==> config.mk <==
export PLATFORM = asap7
export DESIGN_NAME = vector_seq
export DESIGN_NICKNAME = d
export VERILOG_FILES = /design/src/rtl/vector_seq.sv
export SDC_FILE = /design/constraint.sdc
export NUM_CORES = 1
export LEC_CHECK = 0
export BUFFER_PORTS_ARGS = -buffer_cell BUFx3_ASAP7_75t_R
export CORE_MARGIN = 2
export CORE_UTILIZATION = 40
export CORNER = BC
export DETAILED_ROUTE_END_ITERATION = 10
export PLACE_DENSITY = 0.63
export SLEW_MARGIN = 20
export SYNTH_ARGS = -nofsm -noshare
export SYNTH_HDL_FRONTEND = slang
export SYNTH_SLANG_ARGS = --single-unit
==> constraint.sdc <==
# times in ps, capacitances in fF
create_clock -name clk -period 325 [get_ports clk]
set_clock_uncertainty 10 [all_clocks]
set_input_delay 65 -clock clk [delete_from_list [all_inputs] [get_ports clk]]
set_output_delay 65 -clock clk [all_outputs]
set_load 1 [all_outputs]
==> src/rtl/vector_seq.sv <==
// Vector-image ROM walker: streams {x,y,line,pos} points to the beam driver with a settle dwell.
// Define VECTOR_SEQ_LOOP_EN to make the end marker restart the shape instead of returning to idle.
//
// state      | meaning
// st_idle    | waiting for start
// st_fetch   | decode rom_data at rom_addr (end marker, stop, watchdog checks)
// st_present | point on pt_*, waiting for pt_ready
// st_dwell   | analog settle down-count before next fetch
module vector_seq #(
    parameter int ADDRESSWIDTH = 16,
    parameter int DATAWIDTH    = 18,
    parameter int DWELL        = 4,
    parameter int MAX_PTS      = 1024
) (
    input  logic                    clk,
    input  logic                    rst_n,
    input  logic                    start,
    input  logic                    stop,
    input  logic [ADDRESSWIDTH-1:0] base_addr,
    output logic [ADDRESSWIDTH-1:0] rom_addr,
    input  logic [DATAWIDTH-1:0]    rom_data,
    output logic [7:0]              pt_x,
    output logic [7:0]              pt_y,
    output logic                    pt_beam,
    output logic                    pt_valid,
    input  logic                    pt_ready,
    output logic                    busy,
    output logic                    done,
    output logic                    err
);

    localparam int cnt_w   = $clog2(MAX_PTS + 1);
    localparam int dwell_w = (DWELL > 1) ? $clog2(DWELL) : 1;

    localparam logic [ADDRESSWIDTH-1:0] addr_last  = '1;
    localparam logic [cnt_w-1:0]        cnt_max    = cnt_w'(MAX_PTS);
    localparam logic [dwell_w-1:0]      dwell_load = (DWELL > 0) ? dwell_w'(DWELL - 1) : '0;

    typedef enum logic [1:0] {
        st_idle,
        st_fetch,
        st_present,
        st_dwell
    } state_t;

    state_t               state;
    logic [cnt_w-1:0]     pt_cnt;
    logic [dwell_w-1:0]   dwell_cnt;
`ifdef VECTOR_SEQ_LOOP_EN
    logic [ADDRESSWIDTH-1:0] base_q;
`endif

    logic word_line;
    logic word_pos;
    logic end_mark;

    assign word_line = rom_data[1];
    assign word_pos  = rom_data[0];
    assign end_mark  = word_line & word_pos;

    always_ff @(posedge clk or negedge rst_n) begin
        if (!rst_n) begin
            state     <= st_idle;
            rom_addr  <= '0;
            pt_x      <= '0;
            pt_y      <= '0;
            pt_beam   <= 1'b0;
            pt_valid  <= 1'b0;
            busy      <= 1'b0;
            done      <= 1'b0;
            err       <= 1'b0;
            pt_cnt    <= '0;
            dwell_cnt <= '0;
`ifdef VECTOR_SEQ_LOOP_EN
            base_q    <= '0;
`endif
        end else begin
            done <= 1'b0;
            err  <= 1'b0;
            case (state)
                st_idle: begin
                    if (start) begin
                        rom_addr <= base_addr;
`ifdef VECTOR_SEQ_LOOP_EN
                        base_q   <= base_addr;
`endif
                        pt_cnt   <= '0;
                        busy     <= 1'b1;
                        state    <= st_fetch;
                    end
                end

                // Priority: stop, then watchdog, then end marker, then a real point.
                st_fetch: begin
                    if (stop) begin
                        done  <= 1'b1;
                        busy  <= 1'b0;
                        state <= st_idle;
                    end else if (pt_cnt == cnt_max) begin
                        err   <= 1'b1;
                        busy  <= 1'b0;
                        state <= st_idle;
                    end else if (end_mark) begin
                        done <= 1'b1;
`ifdef VECTOR_SEQ_LOOP_EN
                        rom_addr <= base_q;
                        pt_cnt   <= '0;
                        state    <= st_fetch;
`else
                        busy  <= 1'b0;
                        state <= st_idle;
`endif
                    end else begin
                        pt_x     <= rom_data[17:10];
                        pt_y     <= rom_data[9:2];
                        pt_beam  <= word_line;
                        pt_valid <= 1'b1;
                        state    <= st_present;
                    end
                end

                st_present: begin
                    if (pt_ready) begin
                        pt_valid <= 1'b0;
                        pt_cnt   <= pt_cnt + 1'b1;
                        if (rom_addr == addr_last) begin
                            err   <= 1'b1;
                            busy  <= 1'b0;
                            state <= st_idle;
                        end else begin
                            rom_addr <= rom_addr + 1'b1;
                            if (DWELL == 0) begin
                                state <= st_fetch;
                            end else begin
                                dwell_cnt <= dwell_load;
                                state     <= st_dwell;
                            end
                        end
                    end
                end

                st_dwell: begin
                    if (dwell_cnt == '0) begin
                        state <= st_fetch;
                    end else begin
                        dwell_cnt <= dwell_cnt - 1'b1;
                    end
                end

                default: begin
                    state <= st_idle;
                    busy  <= 1'b0;
                end
            endcase
        end
    end

endmodule

* After elaboration in Yosys (flattened, before gate mapping)
Index checks and enable logic that the tools add are counted.
** Storage, ports and cells
- Bits in registers :: 52
- Latch bits :: 0
- Bits in writable memories :: 0
- Bits in read-only memories :: 0
- Input port bits :: 39
- Output and inout port bits :: 37
- Logic and storage cells :: 86
- Memories kept :: 0
** Operators by class
- Add/subtract/negate cells :: 3
- Multiply operators :: 0
- Div/mod/pow operators :: 0
- $lt $le $gt $ge :: 0
- Eq/ne operators :: 15
- Shift operators :: 0
- Mux-type cells :: 40
- Bitwise gates (word level) :: 4
- Reduce and logical (&&, ||, !) cells :: 13
** Operators by type and width (count)
- $mux W16 :: 3
- $pmux W16 S2 :: 1
- $mux W11 :: 2
- $pmux W11 S2 :: 1
- $mux W2 :: 10
- $mux W1 :: 18
- $ne A2 B2 Y1 const B :: 9
- $add A16 B1 Y16 const B :: 1
- $eq A16 B16 Y1 const B :: 1
- $reduce_and A4 Y1 :: 3
- $add A11 B1 Y11 const B :: 1
- $eq A11 B11 Y1 const B :: 1
- $reduce_and A5 Y1 :: 2
- $pmux W2 S4 :: 1
- $reduce_and A3 Y1 :: 2
- $reduce_bool A2 Y1 :: 3
- $eq A2 B2 Y1 const B :: 2
- $logic_not A2 Y1 :: 2
- $ne A4 B4 Y1 const B :: 1
- $pmux W1 S2 :: 2
- $pmux W2 S2 :: 1
- $not A1 Y1 :: 3
- $pmux W1 S3 :: 1
- $reduce_bool A3 Y1 :: 1
- 3 further kinds :: 3

* Logic depth before layout (Yosys ltp)
Gate-level depths: netlist of run 1.
- Word-level depth :: 5
- Mapped depth :: 8
- Gate-level depth less buffers :: 5

* Worst setup path after synthesis of run 1
No wires, ideal clock.
- Path type :: register to register
- Start point :: register rom_addr[10]
- End point :: register rom_addr[8]
- Arrival time :: 218.8 ps
- Slack :: 80.4 ps
- Cell stages (with the launch flop) :: 7
- Buffers on the path :: 1
- Clock period less this slack :: 244.6 ps
- Cell sequence :: DFFASRHQNx1 -> OR4x1 -> OR5x1 -> OR3x2 -> BUFx6f -> OA211x2 -> OAI22x1
** Between the ends
- Word-level cells in the longest chain between the ends :: 3
** RTL lines
- from (decl) :: line 20 : output logic [ADDRESSWIDTH-1:0] rom_addr,
- from (signal assigned) :: line 83 : rom_addr <= base_addr;
- from (signal assigned) :: line 131 : rom_addr <= rom_addr + 1'b1;
- $eq A16 B16 Y1 :: line 126 : if (rom_addr == addr_last) begin
- $ne A2 B2 Y1 (no source line)
- $reduce_and A4 Y1 (no source line)
No other way between the ends.
A chain may end at the register's enable or synchronous reset.

* Worst setup path in the final report of run 1
- Start point :: register rom_addr[10]
- End point :: register rom_addr[9]
Same word-level chain as after synthesis.

==> reports/summary.txt, run 1 <==
CTS tree: done
Syn. warnings: 1
M3 WL: 423 um
leakage power: 26.1 nW
Row Count: 37
reg2reg end: rom_addr[9]
I/O pin total: 76
Reg2Reg Setup Slack: 50 ps
WL/cell: 1.91 um
Mean Syn Cell Area: 0.138 um^2
Port Buf Inserts: 75
post-synthesis simple-gate area fraction: 0.224
Yosys cell types: 31
Critical Path RT: 350 ps
fillers: 583
Slew headroom: 0.601
P&R area growth vs syn: 24.7%
first-pass GRT wire length: 1.55 mm
R2R depth: 5
First-pass DRT Iterations: 3
largest net degree at the start of global routing: 53
Comb pwr share: 0.526
Placed Cells: 497
Max Cap Violations: 0
Sw Share: 0.397
Die Area: 207 um^2
internal power: 773 uW
sequential share of the synthesized area: 0.458
clock share of power: 0.098
cts bufs inserted: 5
adder-cell area share of the yosys netlist: 0
top cells by area, synth: DFFASRHQNx1 (46%), OA21x2 (6.9%), INVx1 (5.3%), NAND2x1 (5.3%), AND2x2 (2.8%)
sequential power share: 0.376
Multi-input gate area: 19.8 um^2
CP Max Fanout: 13
initial core utilization: 0.418
status: complete, no violations
WL M2: 419 um
grt ovf: 0
PD cells: 23,900 mW/mm^2
Slew Viols, Final: 0
antenna cells: 0
top cell type by total area after synthesis: DFFASRHQNx1
FFs w/ async S/R, synth: 1.00
H-Tree Depth: 2
register area: 19.7 um^2
Die X: 14.4 um
Clock Path Buffers: 2
Worst-Margin Slew: 128 ps
post_cts resized: 0
worst hold path type: input port to asynchronous set/reset pin
Overall Global Routing Usage: 0.0562
Critical Path AT: 299 ps
Worst setup SP type: flop
DRT iter0 DRCs: 97
total power: 1.28 mW
Post-CTS Setup Inserts: 0
drt total wl: 965 um
synthesized cell area: 43.1 um^2
Sink Count: 52
# DRC: 0
# nets final: 469
fmax: 3640 MHz
Synth Instances: 311
post-synthesis xor/xnor area fraction: 0.0112
final period utilization: 0.846
Clock transition at path regs: 36 ps
Max VDD drop: 7.30 mV
Compound-Gate Fraction of Synth Area: 0.224
Vias: 3,247
Yosys reg bits: 52
Critical R2R Launch: rom_addr[10]
RSZ-0062 raised after global routing: false
NetSw: 509 uW
CTS Hold Buffers Added: 0
fin cells: 505
routability congestion estimate: 0.532
minimum clock period after layout: 275 ps
Final Hold Fails: 0
CTS root buffer: BUFx2
main combinational cell family by area after synthesis: simple AND/OR/NAND/NOR gates
number of global-route vias before repair: 2,972
vias per cell: 6.43
Critical Path End Type: flop
Core Region: 103 um^2
predominant post-synthesis flop cell: DFFASRHQNx1
endpoints failing setup: 0
share of cells above drive strength 1: 0.334
M4 Routed Length: 87 um
synth cell count leaders: DFFASRHQNx1 (52), INVx1 (52), OA21x2 (29)
post-route ant nets: 0
CP Class: flop to flop
top cell type's share of synthesized area: 0.458
worst skew pair latency: 44 ps
total negative setup slack: 0 ps
die height: 14.4 um
hpwl dp: 727 um
worst max-delay path, cell delays in order (launching register included):
cell,delay (ps)
DFFASRHQNx1,63
OR4x1,40
OR5x1,44
OR3x2,41
NAND2x1,40
OA22x2,24
flip-flops by register name, indices dropped and copies added (netlist names):
signal	count
pt_cnt	11
pt_valid	1
pt_x	8
err	1
dwell_cnt	2
busy	1
pt_y	8
pt_beam	1
done	1
state	2
rom_addr	16
power groups by stage:
stage	Sequential (mW)	Clock, mW	Combinational, mW
after floorplan	0.458	0	0.527
after global placement	0.488	0	0.675
after detailed placement	0.490	0	0.678
after CTS	0.483	0.129	0.681
after global routing	0.491	0.136	0.712
final	0.482	0.126	0.674
worst max-delay path by stage:
stage	startpoint	endpoint	slack [ps]	depth (start not counted)
final	rom_addr[10]	rom_addr[9]	50	5
after global routing	rom_addr[10]	rom_addr[9]	43	5
after CTS	rom_addr[10]	rom_addr[9]	52	5
after detailed placement	rom_addr[10]	rom_addr[9]	55	5
after global placement	rom_addr[10]	rom_addr[9]	59	5
after floorplan	rom_addr[10]	rom_addr[8]	80	6
area by class of cell:
class / count / share of cell area
Clock inverter: 2 / 0.00299
Inverter: 52 / 0.0424
Multi-Input combinational cell: 190 / 0.368
Timing Repair Buffer: 77 / 0.125
Tie cell: 52 / 0.0424
Clock buffer: 6 / 0.0111
Tap cell: 74 / 0.0402
Sequential cell: 52 / 0.367
layout by cell type (no fill, tap or decap), types with 8 or more instances in the layout:
master / n
OR3x1: 13
INVx1: 52
DFFASRHQNx1: 52
AND3x1: 11
NOR2x1: 9
NAND2x1: 26
BUFx3: 77
AOI22x1: 8
OA21x2: 29
AOI21x1: 8
TIEHIx1: 52
AND2x2: 14
AO21x1: 14
through the flow:
stage | hold WS [ps] | utilization | instance area (um^2) | setup WS, ps
floorplan | 27.1 | - | 45.3 | 80.4
global route | 15.0 | 0.521 | 53.7 | 43.1
global placement | 28.2 | 0.514 | 52.9 | 58.6
finish | 18.2 | 0.521 | 53.7 | 50.2
detailed placement | 28.9 | 0.514 | 52.9 | 54.8
CTS | 17.5 | 0.521 | 53.7 | 52.2
kinds of logic after synthesis:
logic type | Yosys count
flip-flops | 52
other | 1
XOR/XNOR | 3
AO/OA/AOI/OAI | 85
buffers and inverters | 68
AND/OR/NAND/NOR | 102
layer usage:
metal  up-vias  share of wire  GRT usage
M1        1239              -          -
M3         187           0.44     0.0997
M7           -              0          0
M2        1789           0.43      0.136
M6           0              0          0
M5           0          0.035     0.0158
M4          32          0.090     0.0247
Note: power is estimated with default switching activity, not from simulation.
==> run 2, diff against run 1 <==
==> constraint.sdc (replaced) <==
# times in ps, capacitances in fF
create_clock -name clk -period 280 [get_ports clk]
set_clock_uncertainty 10 [all_clocks]
set_input_delay 56 -clock clk [delete_from_list [all_inputs] [get_ports clk]]
set_output_delay 56 -clock clk [all_outputs]
set_load 1 [all_outputs]
==> run 2 against run 1 <==
- final area is 0.46% higher
- critical endpoint unchanged
- core utilization is 0.24 points higher
- fmax is 0.94% higher
- die area unchanged
- power up 16%
- clock-buffer cell count up 2
- worst setup slack worse by 42 ps
- sequential cell count did not move
- wire length increased by 0.62%
- non-clock buffer count grew 3
- sequential power increased by 14%
==> reports/summary.txt, run 2 (synthesis gave the netlist of run 1 again) <==
fillers: 599 (was 583)
Worst setup SP type: flop (unchanged)
Final Cell Area: 53.9 um^2 (was 53.7 um^2)
register area: 19.7 um^2 (unchanged)
Critical Path RT: 300 ps (was 350 ps)
post-route ant nets: 0 (unchanged)
Core Region: 103 um^2 (unchanged)
CP Max Fanout: 13 (unchanged)
DRT iter0 DRCs: 73 (was 97)
Sink Count: 52 (unchanged)
largest reg by FF count: rom_addr (unchanged)
share of cells above drive strength 1: 0.339 (was 0.334)
I/O pin total: 76 (unchanged)
largest net degree at the start of global routing: 53 (unchanged)
initial core utilization: 0.418 (unchanged)
total negative setup slack: 0 ps (unchanged)
H-Tree Depth: 2 (unchanged)
Multi-input gate area: 19.8 um^2 (unchanged)
P&R area growth vs syn: 25.3% (was 24.7%)
Die Area: 207 um^2 (unchanged)
Slew headroom: 0.568 (was 0.601)
# nets final: 472 (was 469)
grt ovf: 0 (unchanged)
Top Registers: rom_addr: 16 flops, pt_cnt: 11 flops (unchanged)
minimum clock period after layout: 272 ps (was 275 ps)
Final Hold Fails: 0 (unchanged)
hpwl dp: 748 um (was 727 um)
Die X: 14.4 um (unchanged)
Max VDD drop: 7.58 mV (was 7.30 mV)
CTS tree: done (unchanged)
worst hold path type: input port to asynchronous set/reset pin (unchanged)
Clock Path Buffers: 2 (unchanged)
antenna cells: 0 (unchanged)
leakage power: 26.4 nW (was 26.1 nW)
Placed Instance Area: 53.2 um^2 (was 52.9 um^2)
Overall Global Routing Usage: 0.0563 (was 0.0562)
final period utilization: 0.972 (was 0.846)
Port Buf Inserts: 75 (unchanged)
vias per cell: 6.43 (about the same)
CP Class: flop to flop (unchanged)
most frequent cells in the layout: BUFx3 (79), INVx1 (52), DFFASRHQNx1 (52), TIEHIx1 (52), OA21x2 (29) (was BUFx3 (77), INVx1 (52), DFFASRHQNx1 (52), TIEHIx1 (52), OA21x2 (29))
Post-CTS Setup Inserts: 0 (unchanged)
worst skew pair latency: 44 ps (about the same)
total power: 1.49 mW (was 1.28 mW)
cts bufs inserted: 5 (unchanged)
First-pass DRT Iterations: 4 (was 3)
PD cells: 27,700 mW/mm^2 (was 23,900 mW/mm^2)
max reg flops: 16 (unchanged)
Clock transition at path regs: 34 ps (was 36 ps)
routability congestion estimate: 0.555 (was 0.532)
Max Cap Violations: 0 (unchanged)
CTS root buffer: BUFx2 (unchanged)
drt total wl: 971 um (was 965 um)
WL/cell: 1.91 um (about the same)
post_cts resized: 0 (unchanged)
Critical Path End Type: flop (unchanged)
Vias: 3,266 (was 3,247)
most common cell after layout, fill and taps aside: BUFx3 (unchanged)
number of global-route vias before repair: 3,022 (was 2,972)
Slew Viols, Final: 0 (unchanged)
Critical Path AT: 292 ps (was 299 ps)
CTS Hold Buffers Added: 0 (unchanged)
Worst-Margin Slew: 138 ps (was 128 ps)
fmax: 3670 MHz (was 3640 MHz)
# DRC: 0 (unchanged)
endpoints failing setup: 0 (unchanged)
status: complete, no violations (unchanged)
Row Count: 37 (unchanged)
RSZ-0062 raised after global routing: false (unchanged)
first-pass GRT wire length: 1.56 mm (was 1.55 mm)
die height: 14.4 um (unchanged)
run 2: changes by cell type in the layout (fill, tap and decap cells not counted), sizes merged:
cell / previous run / this run
INV: 54 / 52
BUF: 83 / 88
run 2: worst max-delay path, stage by stage, from the launching register on:
cell and delay, ps:
DFFASRHQNx1 56, OR4x1 39, OR5x1 44, OR3x2 41
NAND2x1 41, OA22x2 24
run 2: area by class of cell:
cell class,count,share of cell area
Timing Repair Buffer,80,0.131
Inverter,52,0.0422
Tie cell,52,0.0422
Tap cell,74,0.0400
Sequential cell,52,0.366
Multi-Input combinational cell,190,0.367
Clock buffer,8,0.0127
run 2: final timing paths:
kind                              start     endpoint  slack [ps]  cells past startpoint
min reg2reg                    pt_valid     pt_valid          29                      1
max in group asynchronous         rst_n  rom_addr[5]         210                      1
max reg2reg                rom_addr[12]  rom_addr[9]           8                      5
min                               rst_n      pt_y[4]          10                      1
min in group clk           base_addr[8]  rom_addr[8]          11                      3
max                        rom_addr[12]  rom_addr[9]           8                      5
run 2: per-stage QoR:
| step | instances | util | hold slack (ps) | setup WS, ps |
|---|---|---|---|---|
| after CTS | 508 | 0.523 | 9.67 | 11.7 |
| after detailed placement | 500 | 0.517 | 29.1 | 17.4 |
| after floorplan | 362 | - | 27.1 | 35.4 |
| final | 508 | 0.523 | 9.66 | 7.76 |
| after global placement | 500 | 0.517 | 28.8 | 21.4 |
| after global routing | 508 | 0.523 | 6.81 | 5.09 |
run 2: report_power, final:
part	switching, mW	total [mW]	internal [mW]
registers	0.120	0.551	0.431
clock network	0.0846	0.134	0.0495
logic	0.385	0.807	0.422
total	0.590	1.49	0.903
run 2: layer usage:
layer  share of wire  routed length, um  up-vias  global-route usage
M1                 -                  -     1245                   -
M2              0.41                398     1773               0.133
M3              0.44                428      214               0.103
M4              0.11                102       34              0.0224
M5             0.041                 40        0              0.0189
M6                 0                  0        0                   0
M7                 0                  0        -                   0
==> run 3, diff against run 2 <==
--- a/config.mk
+++ b/config.mk
@@ -6,7 +6,7 @@
 export NUM_CORES = 1
 export LEC_CHECK = 0
 export BUFFER_PORTS_ARGS = -buffer_cell BUFx3_ASAP7_75t_R
-export CORE_MARGIN = 2
+export CORE_MARGIN = 1
 export CORE_UTILIZATION = 40
 export CORNER = BC
 export DETAILED_ROUTE_END_ITERATION = 10
==> run 3 against run 2 <==
- die area decreased by 26%
- core utilization decreased by 1.3 points
- hold slack got worse by 0.47 ps
- worst setup slack improved by 3.3 ps
- sequential share of layout area about the same
- sequential cell count unchanged
- global-route usage increased by 1.5 points
- combinational power about the same
- via count increased by 1.0%
- final area increased by 0.14%
- clock-buffer cell count decreased by 1
- critical path depth unchanged
==> reports/summary.txt, run 3 (synthesis gave the netlist of run 1 again) <==
Overall Global Routing Usage: 0.0709 (was 0.0563)
# nets final: 472 (unchanged)
initial core utilization: 0.407 (was 0.418)
Critical Path End Type: flop (unchanged)
DRT iter0 DRCs: 103 (was 73)
CTS root buffer: BUFx2 (unchanged)
hold_ws: 9.18 ps (was 9.66 ps)
antenna cells: 0 (unchanged)
Critical Path RT: 305 ps (was 300 ps)
M4 Routed Length: 95 um (was 102 um)
Max Cap Violations: 0 (unchanged)
RSZ-0062 raised after global routing: false (unchanged)
share of cells above drive strength 1: 0.339 (unchanged)
First-pass DRT Iterations: 2 (was 4)
PD cells: 27,700 mW/mm^2 (about the same)
I/O pin total: 76 (unchanged)
final period utilization: 0.961 (was 0.972)
Worst-Margin Slew: 130 ps (was 138 ps)
die height: 12.4 um (was 14.4 um)
Die X: 12.4 um (was 14.4 um)
WL/cell: 1.76 um (was 1.91 um)
CP Max Fanout: 13 (unchanged)
routability congestion estimate: 0.531 (was 0.555)
vias per cell: 6.47 (was 6.43)
Placed Cells: 502 (was 500)
Critical Path AT: 294 ps (was 292 ps)
post_cts resized: 0 (unchanged)
Top Registers: rom_addr: 16 flops, pt_cnt: 11 flops (unchanged)
first-pass GRT wire length: 1.43 mm (was 1.56 mm)
Row Count: 38 (was 37)
M3 WL: 416 um (was 428 um)
fin cells: 510 (was 508)
Slew Viols, Final: 0 (unchanged)
Sink Count: 52 (unchanged)
Die Area: 153 um^2 (was 207 um^2)
grt ovf: 0 (unchanged)
Reg2Reg Setup Slack: 11 ps (was 8 ps)
Top Layer Used: M5 (unchanged)
drt total wl: 900 um (was 971 um)
min setup slack post-route: 11.0 ps (was 7.76 ps)
most frequent cells in the layout: BUFx3 (79), INVx1 (52), DFFASRHQNx1 (52), TIEHIx1 (52), OA21x2 (29) (unchanged)
hpwl dp: 654 um (was 748 um)
# DRC: 0 (unchanged)
most common cell after layout, fill and taps aside: BUFx3 (unchanged)
Worst setup SP type: flop (unchanged)
WL M2: 356 um (was 398 um)
endpoints failing setup: 0 (unchanged)
post-route ant nets: 0 (unchanged)
H-Tree Depth: 2 (unchanged)
Multi-input gate area: 19.8 um^2 (unchanged)
CTS tree: done (unchanged)
minimum clock period after layout: 269 ps (was 272 ps)
number of global-route vias before repair: 3,026 (was 3,022)
largest reg by FF count: rom_addr (unchanged)
total negative setup slack: 0 ps (unchanged)
Max VDD drop: 7.51 mV (was 7.58 mV)
Post-CTS Setup Inserts: 0 (unchanged)
worst hold path type: input port to flop (was input port to asynchronous set/reset pin)
Vias: 3,299 (was 3,266)
CP Class: flop to flop (unchanged)
dpl ws: 18.7 ps (was 17.4 ps)
Final Hold Fails: 0 (unchanged)
Port Buf Inserts: 75 (unchanged)
fmax: 3720 MHz (was 3670 MHz)
P&R area growth vs syn: 25.4% (was 25.3%)
CTS Hold Buffers Added: 0 (unchanged)
largest net degree at the start of global routing: 53 (unchanged)
Clock Path Buffers: 2 (unchanged)
Slew headroom: 0.594 (was 0.568)
max reg flops: 16 (unchanged)
worst skew pair latency: 44 ps (about the same)
cts bufs inserted: 5 (unchanged)
leakage power: 26.4 nW (about the same)
fillers: 575 (was 599)
Core Region: 106 um^2 (was 103 um^2)
register area: 19.7 um^2 (unchanged)
Clock transition at path regs: 36 ps (was 34 ps)
status: complete, no violations (unchanged)
-- run 3: changes by cell type in the layout (fill, tap and decap cells not counted) --
cell,delta
BUFx2,-1
INVx4,+1
-- run 3: per-stage QoR --
stage	util	instance area (um^2)	total power [mW]
finish	0.510	54.0	1.50
global route	0.510	54.0	1.55
CTS	0.510	54.0	1.50
detailed placement	0.504	53.3	1.37
global placement	0.504	53.3	1.36
floorplan	-	45.3	1.14
-- run 3: per-layer routing --
| layer | up-vias | GRT usage |
|---|---|---|
| M7 | - | 0 |
| M1 | 1245 | - |
| M2 | 1813 | 0.169 |
| M3 | 206 | 0.137 |
| M4 | 35 | 0.0242 |
| M5 | 0 | 0.0180 |
| M6 | 0 | 0 |
-- run 3: final cells by class --
| class | instances | area share |
|---|---|---|
| timing repair buffer | 80 | 0.131 |
| multi-input combinational | 190 | 0.366 |
| inverter | 52 | 0.0421 |
| sequential | 52 | 0.365 |
| clock inverter | 1 | 0.00162 |
| tap | 76 | 0.0410 |
| clock buffer | 7 | 0.0113 |
| tie | 52 | 0.0421 |
-- run 3: worst max-delay path, stage by stage (launching register included) --
cell	delay, ps
DFFASRHQNx1	57
OR4x1	39
OR5x1	45
OR3x2	41
NAND2x1	41
OA22x2	23
-- run 3: path summary, 6_finish.rpt --
check,startpoint,to,depth (start not counted)
setup / recovery,rom_addr[12],rom_addr[9],5
hold / removal,base_addr[8],rom_addr[8],3
setup reg to reg,rom_addr[12],rom_addr[9],5
hold reg to reg,pt_valid,pt_valid,1
max in group asynchronous,rst_n,pt_cnt[6],1
min in group asynchronous,rst_n,pt_x[3],1
-- run 3: power breakdown --
group	leakage, nW	internal (mW)	total (mW)	switching, mW
combinational	19.8	0.422	0.805	0.384
clock	0.478	0.0477	0.139	0.0917
sequential	6.05	0.431	0.551	0.120
